File: config.mk
export PLATFORM = ihp-sg13g2
export DESIGN_NAME = if_fetch_stage
export DESIGN_NICKNAME = d
export VERILOG_FILES = /design/src/rtl/if_fetch_stage_pkg.sv /design/src/rtl/if_fetch_stage_if_id_reg.sv /design/src/rtl/if_fetch_stage.sv
export SDC_FILE = /design/constraint.sdc
export NUM_CORES = 1
export LEC_CHECK = 0
export ABC_AREA = 1
export BUFFER_PORTS_ARGS = -buffer_cell sg13g2_buf_2
export CORE_MARGIN = 22
export CORE_UTILIZATION = 40
export DETAILED_ROUTE_END_ITERATION = 16
export HOLD_SLACK_MARGIN = 0.08
export SKIP_CTS_REPAIR_TIMING = 1
export SYNTH_ARGS = -nofsm -noshare
export SYNTH_HDL_FRONTEND = slang
export SYNTH_HIERARCHICAL = 1
export SYNTH_SLANG_ARGS = --single-unit
File: constraint.sdc
create_clock -name clk -period 4.4 [get_ports clk]
set_clock_uncertainty 0.1 [all_clocks]
set_input_delay 0.66 -clock clk [delete_from_list [all_inputs] [get_ports clk]]
set_output_delay 0.66 -clock clk [all_outputs]
set_load 0.01 [all_outputs]
File: src/rtl/if_fetch_stage_pkg.sv
// Shared types and constants for the instruction-fetch stage.
package if_fetch_stage_pkg;

    typedef enum logic [1:0] {
        BOOT = 2'd0,
        REQ  = 2'd1,
        WAIT = 2'd2,
        HOLD = 2'd3
    } fetch_state_t;

    localparam logic [31:0] RESET_PC_DEF = 32'h0000_0000;
    localparam logic [31:0] PC_INC       = 32'd1;

endpackage

File: src/rtl/if_fetch_stage_if_id_reg.sv
// IF/ID pipeline register: {valid, pc, instr}.
// Priority is flush, then load, then stall (hold); otherwise a bubble is inserted.
module if_id_reg #(
    parameter int PC_W = 32
) (
    input  logic            clk_i,
    input  logic            rst_ni,
    input  logic            load_i,
    input  logic            stall_i,
    input  logic            flush_i,
    input  logic [PC_W-1:0] pc_i,
    input  logic [31:0]     instr_i,
    output logic            valid_o,
    output logic [PC_W-1:0] pc_o,
    output logic [31:0]     instr_o
);

    logic            valid_q, valid_d;
    logic [PC_W-1:0] pc_q, pc_d;
    logic [31:0]     instr_q, instr_d;

    // Next-state selection for the pipeline register.
    always_comb begin
        valid_d = valid_q;
        pc_d    = pc_q;
        instr_d = instr_q;
        if (flush_i) begin
            valid_d = 1'b0;
        end else if (load_i) begin
            valid_d = 1'b1;
            pc_d    = pc_i;
            instr_d = instr_i;
        end else if (stall_i) begin
            valid_d = valid_q;
        end else begin
            valid_d = 1'b0;
        end
    end

    // Register update.
    always_ff @(posedge clk_i or negedge rst_ni) begin
        if (!rst_ni) begin
            valid_q <= 1'b0;
            pc_q    <= '0;
            instr_q <= 32'h0000_0000;
        end else begin
            valid_q <= valid_d;
            pc_q    <= pc_d;
            instr_q <= instr_d;
        end
    end

    assign valid_o = valid_q;
    assign pc_o    = pc_q;
    assign instr_o = instr_q;

endmodule

File: src/rtl/if_fetch_stage.sv
// Instruction-fetch stage: owns the PC, issues one outstanding word read at a
// time, and feeds the IF/ID register with stall (skid buffer) and redirect.
module if_fetch_stage
    import if_fetch_stage_pkg::*;
#(
    parameter logic [31:0] RESET_PC = RESET_PC_DEF,
    parameter int          PC_W     = 32
) (
    input  logic            clk,
    input  logic            rst_n,
    input  logic [PC_W-1:0] bj_target,
    input  logic            pc_bj,
    input  logic            stall,
    output logic            imem_req,
    output logic [PC_W-1:0] imem_addr,
    input  logic            imem_ready,
    input  logic            imem_rvalid,
    input  logic [31:0]     imem_rdata,
    output logic            id_valid,
    output logic [PC_W-1:0] id_pc,
    output logic [31:0]     id_instr
);

    fetch_state_t    state_q, state_d;
    logic [PC_W-1:0] pc_q, pc_d;
    logic [PC_W-1:0] inflight_pc_q, inflight_pc_d;
    logic            drop_q, drop_d;
    logic [PC_W-1:0] skid_pc_q, skid_pc_d;
    logic [31:0]     skid_instr_q, skid_instr_d;

    logic            id_load_s;
    logic            id_flush_s;
    logic [PC_W-1:0] id_pc_in_s;
    logic [31:0]     id_instr_in_s;
    logic [PC_W-1:0] seq_pc_s;

    assign seq_pc_s = inflight_pc_q + PC_W'(PC_INC);

    // Fetch FSM: next state, PC, drop flag, skid buffer and IF/ID load controls.
    always_comb begin
        state_d       = state_q;
        pc_d          = pc_q;
        inflight_pc_d = inflight_pc_q;
        drop_d        = drop_q;
        skid_pc_d     = skid_pc_q;
        skid_instr_d  = skid_instr_q;
        id_load_s     = 1'b0;
        id_flush_s    = 1'b0;
        id_pc_in_s    = inflight_pc_q;
        id_instr_in_s = imem_rdata;
        case (state_q)
            BOOT: begin
                state_d = REQ;
            end
            REQ: begin
                if (imem_ready) begin
                    inflight_pc_d = pc_q;
                    state_d       = WAIT;
                end else begin
                    state_d = REQ;
                end
                if (pc_bj) begin
                    pc_d       = bj_target;
                    id_flush_s = 1'b1;
                    // The old-address request already left; its reply must be discarded.
                    drop_d     = imem_ready;
                end else begin
                    pc_d = pc_q;
                end
            end
            WAIT: begin
                if (pc_bj) begin
                    pc_d       = bj_target;
                    id_flush_s = 1'b1;
                    if (imem_rvalid) begin
                        drop_d  = 1'b0;
                        state_d = REQ;
                    end else begin
                        drop_d = 1'b1;
                    end
                end else if (imem_rvalid) begin
                    if (drop_q) begin
                        drop_d  = 1'b0;
                        state_d = REQ;
                    end else if (!stall || !id_valid) begin
                        id_load_s = 1'b1;
                        pc_d      = seq_pc_s;
                        state_d   = REQ;
                    end else begin
                        skid_pc_d    = inflight_pc_q;
                        skid_instr_d = imem_rdata;
                        state_d      = HOLD;
                    end
                end else begin
                    state_d = WAIT;
                end
            end
            HOLD: begin
                id_pc_in_s    = skid_pc_q;
                id_instr_in_s = skid_instr_q;
                if (pc_bj) begin
                    pc_d       = bj_target;
                    id_flush_s = 1'b1;
                    state_d    = REQ;
                end else if (!stall) begin
                    id_load_s = 1'b1;
                    pc_d      = seq_pc_s;
                    state_d   = REQ;
                end else begin
                    state_d = HOLD;
                end
            end
            default: begin
                state_d = BOOT;
            end
        endcase
    end

    // State, PC and skid buffer registers.
    always_ff @(posedge clk or negedge rst_n) begin
        if (!rst_n) begin
            state_q       <= BOOT;
            pc_q          <= PC_W'(RESET_PC);
            inflight_pc_q <= PC_W'(RESET_PC);
            drop_q        <= 1'b0;
            skid_pc_q     <= '0;
            skid_instr_q  <= 32'h0000_0000;
        end else begin
            state_q       <= state_d;
            pc_q          <= pc_d;
            inflight_pc_q <= inflight_pc_d;
            drop_q        <= drop_d;
            skid_pc_q     <= skid_pc_d;
            skid_instr_q  <= skid_instr_d;
        end
    end

    assign imem_req  = (state_q == REQ);
    assign imem_addr = pc_q;

    if_id_reg #(
        .PC_W (PC_W)
    ) u_if_id_reg (
        .clk_i   (clk),
        .rst_ni  (rst_n),
        .load_i  (id_load_s),
        .stall_i (stall),
        .flush_i (id_flush_s),
        .pc_i    (id_pc_in_s),
        .instr_i (id_instr_in_s),
        .valid_o (id_valid),
        .pc_o    (id_pc),
        .instr_o (id_instr)
    );

endmodule

File: ihp-sg13g2_excerpts/config.mk
# Excerpt of ihp-sg13g2/config.mk
# A value set with ?= is a default, which the design's own settings replace.
export DONT_USE_CELLS += \
sg13g2_lgcp_1 \
sg13g2_sighold \
sg13g2_slgcp_1 \
sg13g2_dfrbp_2
export IO_PLACER_V ?= Metal2
export IO_PLACER_H ?= Metal3
export CORE_MARGIN ?= 17.5
export PLACE_DENSITY ?= 0.65
export MIN_ROUTING_LAYER    ?= Metal2
export MAX_ROUTING_LAYER    ?= Metal5
File: ihp-sg13g2_excerpts/tech.lef
# Excerpt of ihp-sg13g2/lef/sg13g2_tech.lef
LAYER Metal1
  TYPE ROUTING ;
  DIRECTION HORIZONTAL ;
  PITCH 0.42 ;
  WIDTH 0.16 ;
END Metal1
LAYER Metal2
  TYPE ROUTING ;
  DIRECTION VERTICAL ;
  PITCH 0.48 ;
  WIDTH 0.20 ;
END Metal2
LAYER Metal3
  TYPE ROUTING ;
  DIRECTION HORIZONTAL ;
  PITCH 0.42 ;
  WIDTH 0.20 ;
END Metal3
LAYER Metal4
  TYPE ROUTING ;
  DIRECTION VERTICAL ;
  PITCH 0.48 ;
  WIDTH 0.20 ;
END Metal4
LAYER Metal5
  TYPE ROUTING ;
  DIRECTION HORIZONTAL ;
  PITCH 0.42 ;
  WIDTH 0.20 ;
END Metal5
# Excerpt of ihp-sg13g2/lef/sg13g2_stdcell.lef
SITE CoreSite
  CLASS CORE ;
  SIZE 0.48 BY 3.78 ;
END CoreSite
File: ihp-sg13g2_excerpts/setRC.tcl
# Excerpt of ihp-sg13g2/setRC.tcl
# Resistance in kohm and capacitance in pF, per um of wire. Final timing uses extracted values instead.
set_layer_rc -layer Metal2 -resistance 2.53519E-03 -capacitance 1.69121E-04
set_layer_rc -layer Metal3 -resistance 1.54329E-03 -capacitance 1.82832E-04
set_layer_rc -layer Metal4 -resistance 6.31424E-04 -capacitance 1.66454E-04
set_layer_rc -layer Metal5 -resistance 6.84051E-04 -capacitance 8.57431E-05
set_wire_rc -signal -resistance 2.07259E-03 -capacitance 1.73072E-04
set_wire_rc -clock -resistance 2.48603E-03 -capacitance 1.44812E-04
File: ihp-sg13g2_excerpts/cells.lib
/* An excerpt, not the whole library; the values are those that the flow read. It holds, for a
   selection of cell families, the type with the most instances after synthesis. It also covers part
   of the worst setup path after synthesis. Some of that path's arcs have their delay table, with
   only the index points near the path's slews and loads. Further tables are examples, with their
   first few index points only. Other cells, attributes and tables are omitted. */
/* ihp-sg13g2/lib/sg13g2_stdcell_typ_1p20V_25C.lib */
library (sg13g2_stdcell_typ_1p20V_25C) {
  delay_model : table_lookup;
  capacitive_load_unit (1,pf);
  leakage_power_unit : "1pW";
  time_unit : "1ns";
  voltage_unit : "1V";
  input_threshold_pct_fall : 50;
  input_threshold_pct_rise : 50;
  nom_temperature : 25;
  nom_voltage : 1.2;
  output_threshold_pct_fall : 50;
  output_threshold_pct_rise : 50;
  slew_lower_threshold_pct_fall : 20;
  slew_lower_threshold_pct_rise : 20;
  slew_upper_threshold_pct_fall : 80;
  slew_upper_threshold_pct_rise : 80;
  operating_conditions (sg13g2_stdcell_typ_1p20V_25C) {
    process : 1;
    temperature : 25;
    voltage : 1.2;
  }
  power_lut_template (POWER_7x7ds1) {
    variable_1 : input_transition_time;
    variable_2 : total_output_net_capacitance;
  }
  lu_table_template (TIMING_DELAY_7x7ds1) {
    variable_1 : input_net_transition;
    variable_2 : total_output_net_capacitance;
  }
  power_lut_template (passive_POWER_7x1ds1) {
    variable_1 : input_transition_time;
  }
  cell (sg13g2_dfrbpq_1) {
    area : 48.9888;
    cell_leakage_power : 510.516;
    pin (Q) {
      direction : "output";
      function : "IQ";
      timing () {
        related_pin : "CLK";
        timing_sense : non_unate;
        timing_type : rising_edge;
        cell_rise (TIMING_DELAY_7x7ds1) {
          index_1 ("0.0186, 0.0966");
          index_2 ("0.001, 0.0234");
          values ( \
            "0.156312, 0.221556", \
            "0.193883, 0.259702" \
          );
        }
      }
    }
    pin (CLK) {
      direction : "input";
      capacitance : 0.00276968;
      internal_power () {
        rise_power (passive_POWER_7x1ds1) {
          index_1 ("0.0186, 0.0966");
          values ( \
            "0.0110468, 0.0106605" \
          );
        }
      }
    }
    pin (D) {
      direction : "input";
      capacitance : 0.00141962;
    }
    pin (RESET_B) {
      direction : "input";
      capacitance : 0.00508666;
    }
    ff (IQ,IQN) {
      clear : "RESET_B'";
      clocked_on : "CLK";
      next_state : "D";
    }
  }
  cell (sg13g2_inv_1) {
    area : 5.4432;
    cell_leakage_power : 63.0032;
    pin (Y) {
      direction : "output";
      function : "!(A)";
    }
    pin (A) {
      direction : "input";
      capacitance : 0.00286745;
    }
  }
  cell (sg13g2_nand2_1) {
    area : 7.2576;
    cell_leakage_power : 81.2456;
    pin (Y) {
      direction : "output";
      function : "!(A*B)";
      timing () {
        related_pin : "A";
        timing_sense : negative_unate;
        timing_type : combinational;
        cell_rise (TIMING_DELAY_7x7ds1) {
          index_1 ("0.0186, 0.0966");
          index_2 ("0.001, 0.0234");
          values ( \
            "0.022718, 0.0868603", \
            "0.0437056, 0.129513" \
          );
        }
      }
      internal_power () {
        related_pin : "B";
        rise_power (POWER_7x7ds1) {
          index_1 ("0.0186, 0.0966");
          index_2 ("0.001, 0.0234, 0.039");
          values ( \
            "0.00191815, 0.00206323, 0.00203896", \
            "0.00176814, 0.00192937, 0.00193448" \
          );
        }
      }
    }
    pin (A) {
      direction : "input";
      capacitance : 0.00288593;
    }
    pin (B) {
      direction : "input";
      capacitance : 0.00297812;
    }
  }
  cell (sg13g2_nand2_2) {
    area : 10.8864;
    pin (Y) {
      direction : "output";
      function : "!(A*B)";
      timing () {
        related_pin : "A";
        timing_sense : negative_unate;
        timing_type : combinational;
        cell_fall (TIMING_DELAY_7x7ds1) {
          index_1 ("0.0186, 0.0966, 0.174");
          index_2 ("0.001, 0.0468");
          values ( \
            "0.027759, 0.128487", \
            "0.0486642, 0.169885", \
            "0.0604594, 0.205843" \
          );
        }
      }
    }
    pin (A) {
      direction : "input";
      capacitance : 0.00559162;
    }
    pin (B) {
      direction : "input";
      capacitance : 0.00571313;
    }
  }
  cell (sg13g2_nand4_1) {
    area : 10.8864;
    pin (Y) {
      direction : "output";
      function : "!(A*B*C*D)";
      timing () {
        related_pin : "A";
        timing_sense : negative_unate;
        timing_type : combinational;
        cell_fall (TIMING_DELAY_7x7ds1) {
          index_1 ("0.0186, 0.0966, 0.174, 0.3294");
          index_2 ("0.001, 0.0234");
          values ( \
            "0.0571422, 0.23621", \
            "0.0832838, 0.269501", \
            "0.101703, 0.302745", \
            "0.128065, 0.362824" \
          );
        }
      }
    }
    pin (A) {
      direction : "input";
      capacitance : 0.00287103;
    }
    pin (B) {
      direction : "input";
      capacitance : 0.00301034;
    }
    pin (C) {
      direction : "input";
      capacitance : 0.00302907;
    }
    pin (D) {
      direction : "input";
      capacitance : 0.00299934;
    }
  }
  cell (sg13g2_nor3_2) {
    area : 16.3296;
    pin (Y) {
      direction : "output";
      function : "!(A+B+C)";
      timing () {
        related_pin : "C";
        timing_sense : negative_unate;
        timing_type : combinational;
        cell_rise (TIMING_DELAY_7x7ds1) {
          index_1 ("0.0186, 0.0966, 0.174, 0.3294");
          index_2 ("0.001, 0.0468");
          values ( \
            "0.0462979, 0.253526", \
            "0.0695274, 0.282839", \
            "0.0837911, 0.313448", \
            "0.103388, 0.372808" \
          );
        }
      }
    }
    pin (A) {
      direction : "input";
      capacitance : 0.00575969;
    }
    pin (B) {
      direction : "input";
      capacitance : 0.0057518;
    }
    pin (C) {
      direction : "input";
      capacitance : 0.00557185;
    }
  }
  cell (sg13g2_o21ai_1) {
    area : 9.072;
    cell_leakage_power : 126.64;
    pin (Y) {
      direction : "output";
      function : "!((A1+A2)*B1)";
    }
    pin (A1) {
      direction : "input";
      capacitance : 0.00337155;
    }
    pin (A2) {
      direction : "input";
      capacitance : 0.0033406;
    }
    pin (B1) {
      direction : "input";
      capacitance : 0.00320963;
    }
  }
}
# After elaboration in Yosys (flattened, before gate mapping)
# Cells that the tools add are included.
[word_totals]
register_bits = 196
input_bits = 70
output_inout_bits = 98
[op_classes]
addsub = 1
eq_ne = 10
n_mux = 36
n_bitwise = 4
n_reduce_logical = 12
[op_table]
columns = ["cell", "count"]
rows = [
  ["32-bit 2-to-1 mux", 9],
  ["32-bit case mux with 3 select lines", 1],
  ["32-bit by 1-bit adder with 32-bit output (second input constant)", 1],
  ["2-bit 2-to-1 mux", 8],
  ["1-bit 2-to-1 mux", 15],
  ["3-bit != test (second input constant)", 5],
  ["2-bit case mux with 4 select lines", 1],
  ["6-bit AND reduction", 1],
  ["5-bit AND reduction", 1],
  ["2-bit == test (second input constant)", 2],
  ["1-bit inverter", 4],
  ["1-bit case mux with 2 select lines", 2],
  ["2-bit AND reduction", 2],
  ["3-bit by 1-bit != test with 1-bit output (second input constant)", 1],
  ["3-bit AND reduction", 1],
  ["3-bit nonzero test", 1],
  ["3-bit OR reduction", 1],
  ["2-bit by 1-bit == test with 1-bit output (second input constant)", 1],
  ["1-bit logical NOT", 2],
  ["2-bit logical NOT", 1],
  ["2-bit != test (second input constant)", 1],
  ["2-bit nonzero test", 1],
  ["1-bit logical OR", 1],
]

# Longest topological paths before layout
[logic_depth]
depth_word = 9
ltp_mapped = 15
ltp_nobuf = 15

# By module
# Netlist, hierarchy kept.
[by_module_without_submodules]
columns = ["module", "n_inst", "cells_each", "area_per_inst_um2", "seq_area_each_um2"]
rows = [
  ["if_fetch_stage", 1, 823, 12003.8, 6417.5],
  ["if_id_reg", 1, 282, 4989.6, 3184.3],
]

# Least setup slack after synthesis
# Ideal clock, no wire load.
[synth_path]
path_type = "flip-flop to flip-flop"
start = "register inflight_pc_q[0]"
end = "register pc_q[31] (netlist: imem_addr[31])"
t_arrival_ps = 2105
slack_ps = 2077
path_stages_with_launch = 16
n_path_buf = 0
synth_period_minus_slack_ps = 2323
cell_sequence = "dfrbpq_1 > nand2_2 > nor3_2 > nand4_1 > nor3_2 > nand4_1 > nor3_2 > nand4_1 > nor3_2 > nand4_1 > nor3_2 > nand2_1 > nand2_1 > nand3_1 > nand2_1 > nand2_2"
[synth_between]
elab_chain_len = 6
[synth_lines]
columns = ["element", "line_no", "rtl"]
rows = [
  ["start, declared", "if_fetch_stage.sv:26", "logic [PC_W-1:0] inflight_pc_q, inflight_pc_d;"],
  ["start signal, assigned", "if_fetch_stage.sv:124", "inflight_pc_q <= PC_W'(RESET_PC);"],
  ["start signal, assigned", "if_fetch_stage.sv:131", "inflight_pc_q <= inflight_pc_d;"],
  ["32-bit by 1-bit adder with 32-bit output (*)", "if_fetch_stage.sv:37", "assign seq_pc_s = inflight_pc_q + PC_W'(PC_INC);"],
  ["32-bit 2-to-1 mux", "if_fetch_stage.sv:85", "end else if (!stall || !id_valid) begin"],
  ["32-bit 2-to-1 mux", "if_fetch_stage.sv:82", "if (drop_q) begin"],
  ["32-bit 2-to-1 mux", "if_fetch_stage.sv:81", "end else if (imem_rvalid) begin"],
  ["32-bit 2-to-1 mux", "if_fetch_stage.sv:72", "if (pc_bj) begin"],
  ["32-bit case mux with 3 select lines (*)", "if_fetch_stage.sv:51", "case (state_q)"],
  ["end signal, assigned", "if_fetch_stage.sv:123", "pc_q <= PC_W'(RESET_PC);"],
  ["end signal, assigned", "if_fetch_stage.sv:130", "pc_q <= pc_d;"],
  ["end, declared", "if_fetch_stage.sv:25", "logic [PC_W-1:0] pc_q, pc_d;"],
]
# Every way passes the cells marked *; elsewhere a longest branch is shown, timed or not. The select of a mux whose other input is x is not followed.
# A chain may end at the register's enable or synchronous reset.

# Worst setup path in the final report
# Ends and elaborated chain as after synthesis.

# Use of the excerpt's cells after synthesis
[synth_cells_by_type]
columns = ["lib_cell", "count", "area_um2"]
rows = [
  ["nand2_1", 262, 1901.5],
  ["dfrbpq_1", 196, 9601.8],
  ["o21ai_1", 134, 1215.6],
  ["inv_1", 107, 582.4],
  ["nor3_2", 7, 114.3],
  ["nand4_1", 6, 65.3],
  ["nand2_2", 3, 32.7],
  ["other types (18)", 390, 3479.7],
  ["total", 1105, 16993.4],
]

# Worst setup path after synthesis, arc by arc
# Ideal clock, no wire load.
[synth_path_start]
path_type = "flip-flop to flip-flop"
launch_clk_at_ns = 0.0000
[synth_arcs]
columns = ["lib_cell", "arc", "edges", "input_slew_ns", "fanout", "load_pF", "arc_delay_ns", "t_out_ns"]
rows = [
  ["dfrbpq_1", "CLK->Q", "rise->rise", 0.0000, 4, 0.0147, 0.1871, 0.1871],
  ["nand2_2", "A->Y", "rise->fall", 0.0697, 4, 0.0165, 0.0800, 0.2672],
  ["nor3_2", "C->Y", "fall->rise", 0.0679, 2, 0.0058, 0.0832, 0.3504],
  ["nand4_1", "A->Y", "rise->fall", 0.0801, 4, 0.0140, 0.1849, 0.5353],
  ["nor3_2", "C->Y", "fall->rise", 0.1902, 2, 0.0058, 0.1104, 0.6457],
  ["nand4_1", "A->Y", "rise->fall", 0.0982, 4, 0.0166, 0.2138, 0.8595],
  ["nor3_2", "C->Y", "fall->rise", 0.2176, 4, 0.0132, 0.1535, 1.0130],
  ["nand4_1", "A->Y", "rise->fall", 0.1438, 4, 0.0165, 0.2295, 1.2425],
  ["nor3_2", "C->Y", "fall->rise", 0.2220, 6, 0.0191, 0.1854, 1.4279],
  ["nand4_1", "A->Y", "rise->fall", 0.1779, 4, 0.0187, 0.2617, 1.6896],
  ["nor3_2", "C->Y", "fall->rise", 0.2479, 5, 0.0141, 0.1640, 1.8536],
  ["nand2_1", "A->Y", "rise->fall", 0.1528, 1, 0.0028, 0.0729, 1.9265],
  ["nand2_1", "A->Y", "fall->rise", 0.0528, 1, 0.0029, 0.0382, 1.9647],
  ["nand3_1", "A->Y", "rise->fall", 0.0292, 1, 0.0028, 0.0588, 2.0234],
  ["nand2_1", "A->Y", "fall->rise", 0.0506, 1, 0.0057, 0.0466, 2.0700],
  ["nand2_2", "A->Y", "rise->fall", 0.0408, 1, 0.0014, 0.0347, 2.1047],
]
[synth_path_end]
t_arrival_ns = 2.1047
required_ns = 4.1816
slack_ns = 2.0769

==> flow_metrics.py <==
metrics = {
    "status": {
        "outcome": "finished, violations left",
        "failed_checks": "fanout limit",
    },
    "synthesis": {
        "syn_area_um2": 17000,
        "post-synth-top-count-cell": "nand2_1",
        "synthesis.nets": 1175,
        "yosysTopAreaCell": "dfrbpq_1",
        "seq_area_frac_synth_pct": 56.5,
        "synth_cell_types": 25,
        "synth_area_leaders": "dfrbpq_1 57%, nand2_1 11%, o21ai_1 7.2%, a21oi_1 5.1%, nand3_1 4.6%",
        "netlist.area_leader.share_pct": 56.5,
        "synth_ff_type": "dfrbpq_1",
        "synth_common_cells": "262 x nand2_1, 196 x dfrbpq_1, 134 x o21ai_1",
        "ys_ff_latch": 196,
        "syn_avg_cell_area_um2": 15.4,
        "syn_inst": 1105,
        "yosysWarningCount": 4,
    },
    "power_and_ir_drop": {
        "p_per_area_nw_per_um2": 331,
        "p_leak_nw": 1450,
        "vdd_drop_max_mv": 3.29,
    },
    "timing": {
        "tns_ns": 0,
        "fmax_mhz": 357,
        "worstMarginPinSlew_ns": 0.304,
        "slew_viol_final": 0,
        "rsz0062_at_grt": "false",
        "finalHoldViolCount": 0,
        "final.min_clock_period_ns": 2.80,
        "setup_viol": 0,
        "max-slew-margin-rel_pct": 87.9,
        "drv_fanout": 1,
        "fin_crit_sh_pct": 63.6,
    },
    "layout": {
        "fillers": 2537,
        "area_growth_pct": 19.9,
        "final_area_um2": 20400,
        "antenna-diode-count": 0,
        "drive_gt1_share_pct": 16.7,
        "fin_nets": 1457,
    },
    "clocking": {
        "cts_tree": "done",
        "clkTransAtPathRegs_ns": 0.03,
        "clkLatencyLatePin_ns": 0.38,
        "cts.sinks": 196,
        "numCtsBuffers": 49,
        "cts.path.max_buffers": 3,
        "cts-root-buf": "buf_8",
        "htreeDepth": 5,
    },
    "critical_path": {
        "crit_required_ns": 4.56,
        "cp-start-kind": "register",
        "critPathMostFrequentCell": "nor3_2",
        "criticalPathCategory": "reg2reg",
        "cp.arrival_ns": 2.97,
        "critPathSlowestCell": "nand4_1",
        "slowest_delay_ns": 0.33,
        "critical_path.top_delay_family": "simple AND/OR/NAND/NOR gates",
        "r2r_setup_slack_ns": 1.60,
        "reg2reg_to": "imem_addr[31]$_DFFE_PN0P_",
        "reg2reg_from": "inflight_pc_q[0]$_DFFE_PN0P_",
        "cp_num_buf_inv": 0,
        "r2r_cells": 15,
        "cp-end-kind": "register",
        "cp_cell_sequence": "nand2_2 -> nor3_2 -> nand4_1 -> nor3_2 -> nand4_1 -> nor3_2 -> nand4_1 -> nor3_2 -> nand4_1 -> nor3_2 -> nand2_1 -> nand2_1 -> nand3_1 -> nand2_1 -> nand2_2",
        "critical_path.max_fanout": 6,
    },
    "global_routing": {
        "grt_pass1_vias": 8397,
        "overflow": 0,
        "grt_pass1_wl_mm": 53.8,
        "antenna_found_initial": 0,
        "gr-usage-all-layers_pct": 7.40,
        "grt_max_degree": 17,
    },
    "hold_path": {
        "holdPathStages": 2,
        "hp-start": "u_if_id_reg/instr_o[8]$_DFFE_PN0P_",
        "hold_path.class": "reg2reg",
        "whs_endpoint": "u_if_id_reg/instr_o[8]$_DFFE_PN0P_",
    },
    "detailed_routing": {
        "via_per_inst": 5.63,
        "metal2_length_mm": 17.3,
        "first_iter_violations": 327,
        "drt-pass1-iter-count": 4,
        "metal3_length_mm": 16.8,
        "drt_wl_total_mm": 34.6,
        "antenna_left": 0,
        "drc": 0,
        "vias": 7821,
        "wire_per_inst_um": 24.9,
        "dr_wl_metal4_um": 590,
    },
    "placed_design": {
        "finalWeightedCongestion": 0.535,
        "dpl-instance-area_um2": 18800,
        "place.port_buffers": 167,
        "hpwl_mm": 27.9,
    },
    "floorplan": {
        "die_h_um": 250,
        "start_util_pct": 40.4,
        "tap_cells": 0,
        "num_rows": 54,
        "dieArea_um2": 62600,
        "die_width_um": 250,
        "ios": 168,
        "coreArea_um2": 42000,
    },
    "job": {
        "maxCapViolCount": 0,
    },
}
[sequential cells by signal (all words and copies together), names as in the netlist]
register / count
imem_addr: 32
inflight_pc_q: 32
skid_instr_q: 32
skid_pc_q: 32
u_if_id_reg/instr_o: 32
u_if_id_reg/pc_o: 32
state_q: 2
drop_q: 1
u_if_id_reg/valid_o: 1
[power by group]
part / internal, mW / switching (mW)
Combinational: 0.625 / 1.04
Clock: 1.08 / 0.542
Sequential: 3.23 / 0.217
[cell type report]
cell class | count | area [um2] | area share [%]
sequential | 196 | 9600 | 47.1
multi-input combinational | 727 | 6130 | 30.1
timing repair buffer | 301 | 2490 | 12.2
clock buffer | 49 | 1500 | 7.38
inverter | 112 | 626 | 3.07
clock inverter | 4 | 21.8 | 0.107
[per-layer routing]
metal   GRT usage [%]  up-vias  share of wire, %
Metal1              -     4304                 -
Metal2           17.1     3441                50
Metal3           13.0       76                48
Metal4              0        0               1.7
Metal5              0        -                 0
[worst max path at each step]
stage,start,to,slack (ns),cells after the start
6_report,inflight_pc_q[0]$_DFFE_PN0P_,imem_addr[31]$_DFFE_PN0P_,1.60,15
5_1_grt,inflight_pc_q[0]$_DFFE_PN0P_,imem_addr[31]$_DFFE_PN0P_,1.29,15
4_1_cts,inflight_pc_q[0]$_DFFE_PN0P_,imem_addr[31]$_DFFE_PN0P_,1.63,15
3_5_place_dp,inflight_pc_q[0]$_DFFE_PN0P_,imem_addr[31]$_DFFE_PN0P_,1.62,15
3_3_place_gp,inflight_pc_q[0]$_DFFE_PN0P_,imem_addr[27]$_DFFE_PN0P_,1.71,14
2_1_floorplan,inflight_pc_q[0]$_DFFE_PN0P_,imem_addr[31]$_DFFE_PN0P_,2.08,15
[worst min-delay path, stage by stage, from the launching register on]
cell and delay, ns:
dfrbpq_1 0.17, nand2_1 0.04, nand2_1 0.04
[logic make-up (layout without fill, tap and decap cells)]
| group | Yosys count | in the layout | share of synthesized area (%) |
|---|---|---|---|
| XOR/XNOR | 8 | 8 | 0.683 |
| AO/OA/AOI/OAI | 248 | 248 | 13.6 |
| flip-flops | 196 | 196 | 56.5 |
| AND/OR/NAND/NOR | 471 | 471 | 21.8 |
| buffers and inverters | 182 | 466 | 7.42 |
[layout by cell type, fill, tap and decap left out, types with 6 or more instances in the layout]
master    count
nand2_1     262
dfrbpq_1    196
buf_2       167
o21ai_1     134
buf_1       134
inv_1       111
a21oi_1      95
nor2_1       90
nand3_1      86
buf_8        33
buf_16       16
a21o_1       11
nand2b_1      9
a22oi_1       8
xnor2_1       8
nor3_2        7
nand4_1       6
[per-stage QoR]
step           utilization, %  hold slack [ns]  power (mW)  instances  setup slack [ns]
2_1_floorplan               -            0.168        4.42       1105              2.08
3_3_place_gp             44.8            0.176        5.14       1336              1.71
3_5_place_dp             44.8            0.178        5.16       1336              1.62
4_1_cts                  48.5            0.187        6.80       1389              1.63
5_1_grt                  48.5            0.199        7.12       1389              1.29
6_report                 48.5            0.183        6.74       1389              1.60
(Power assumes the default switching activity.)
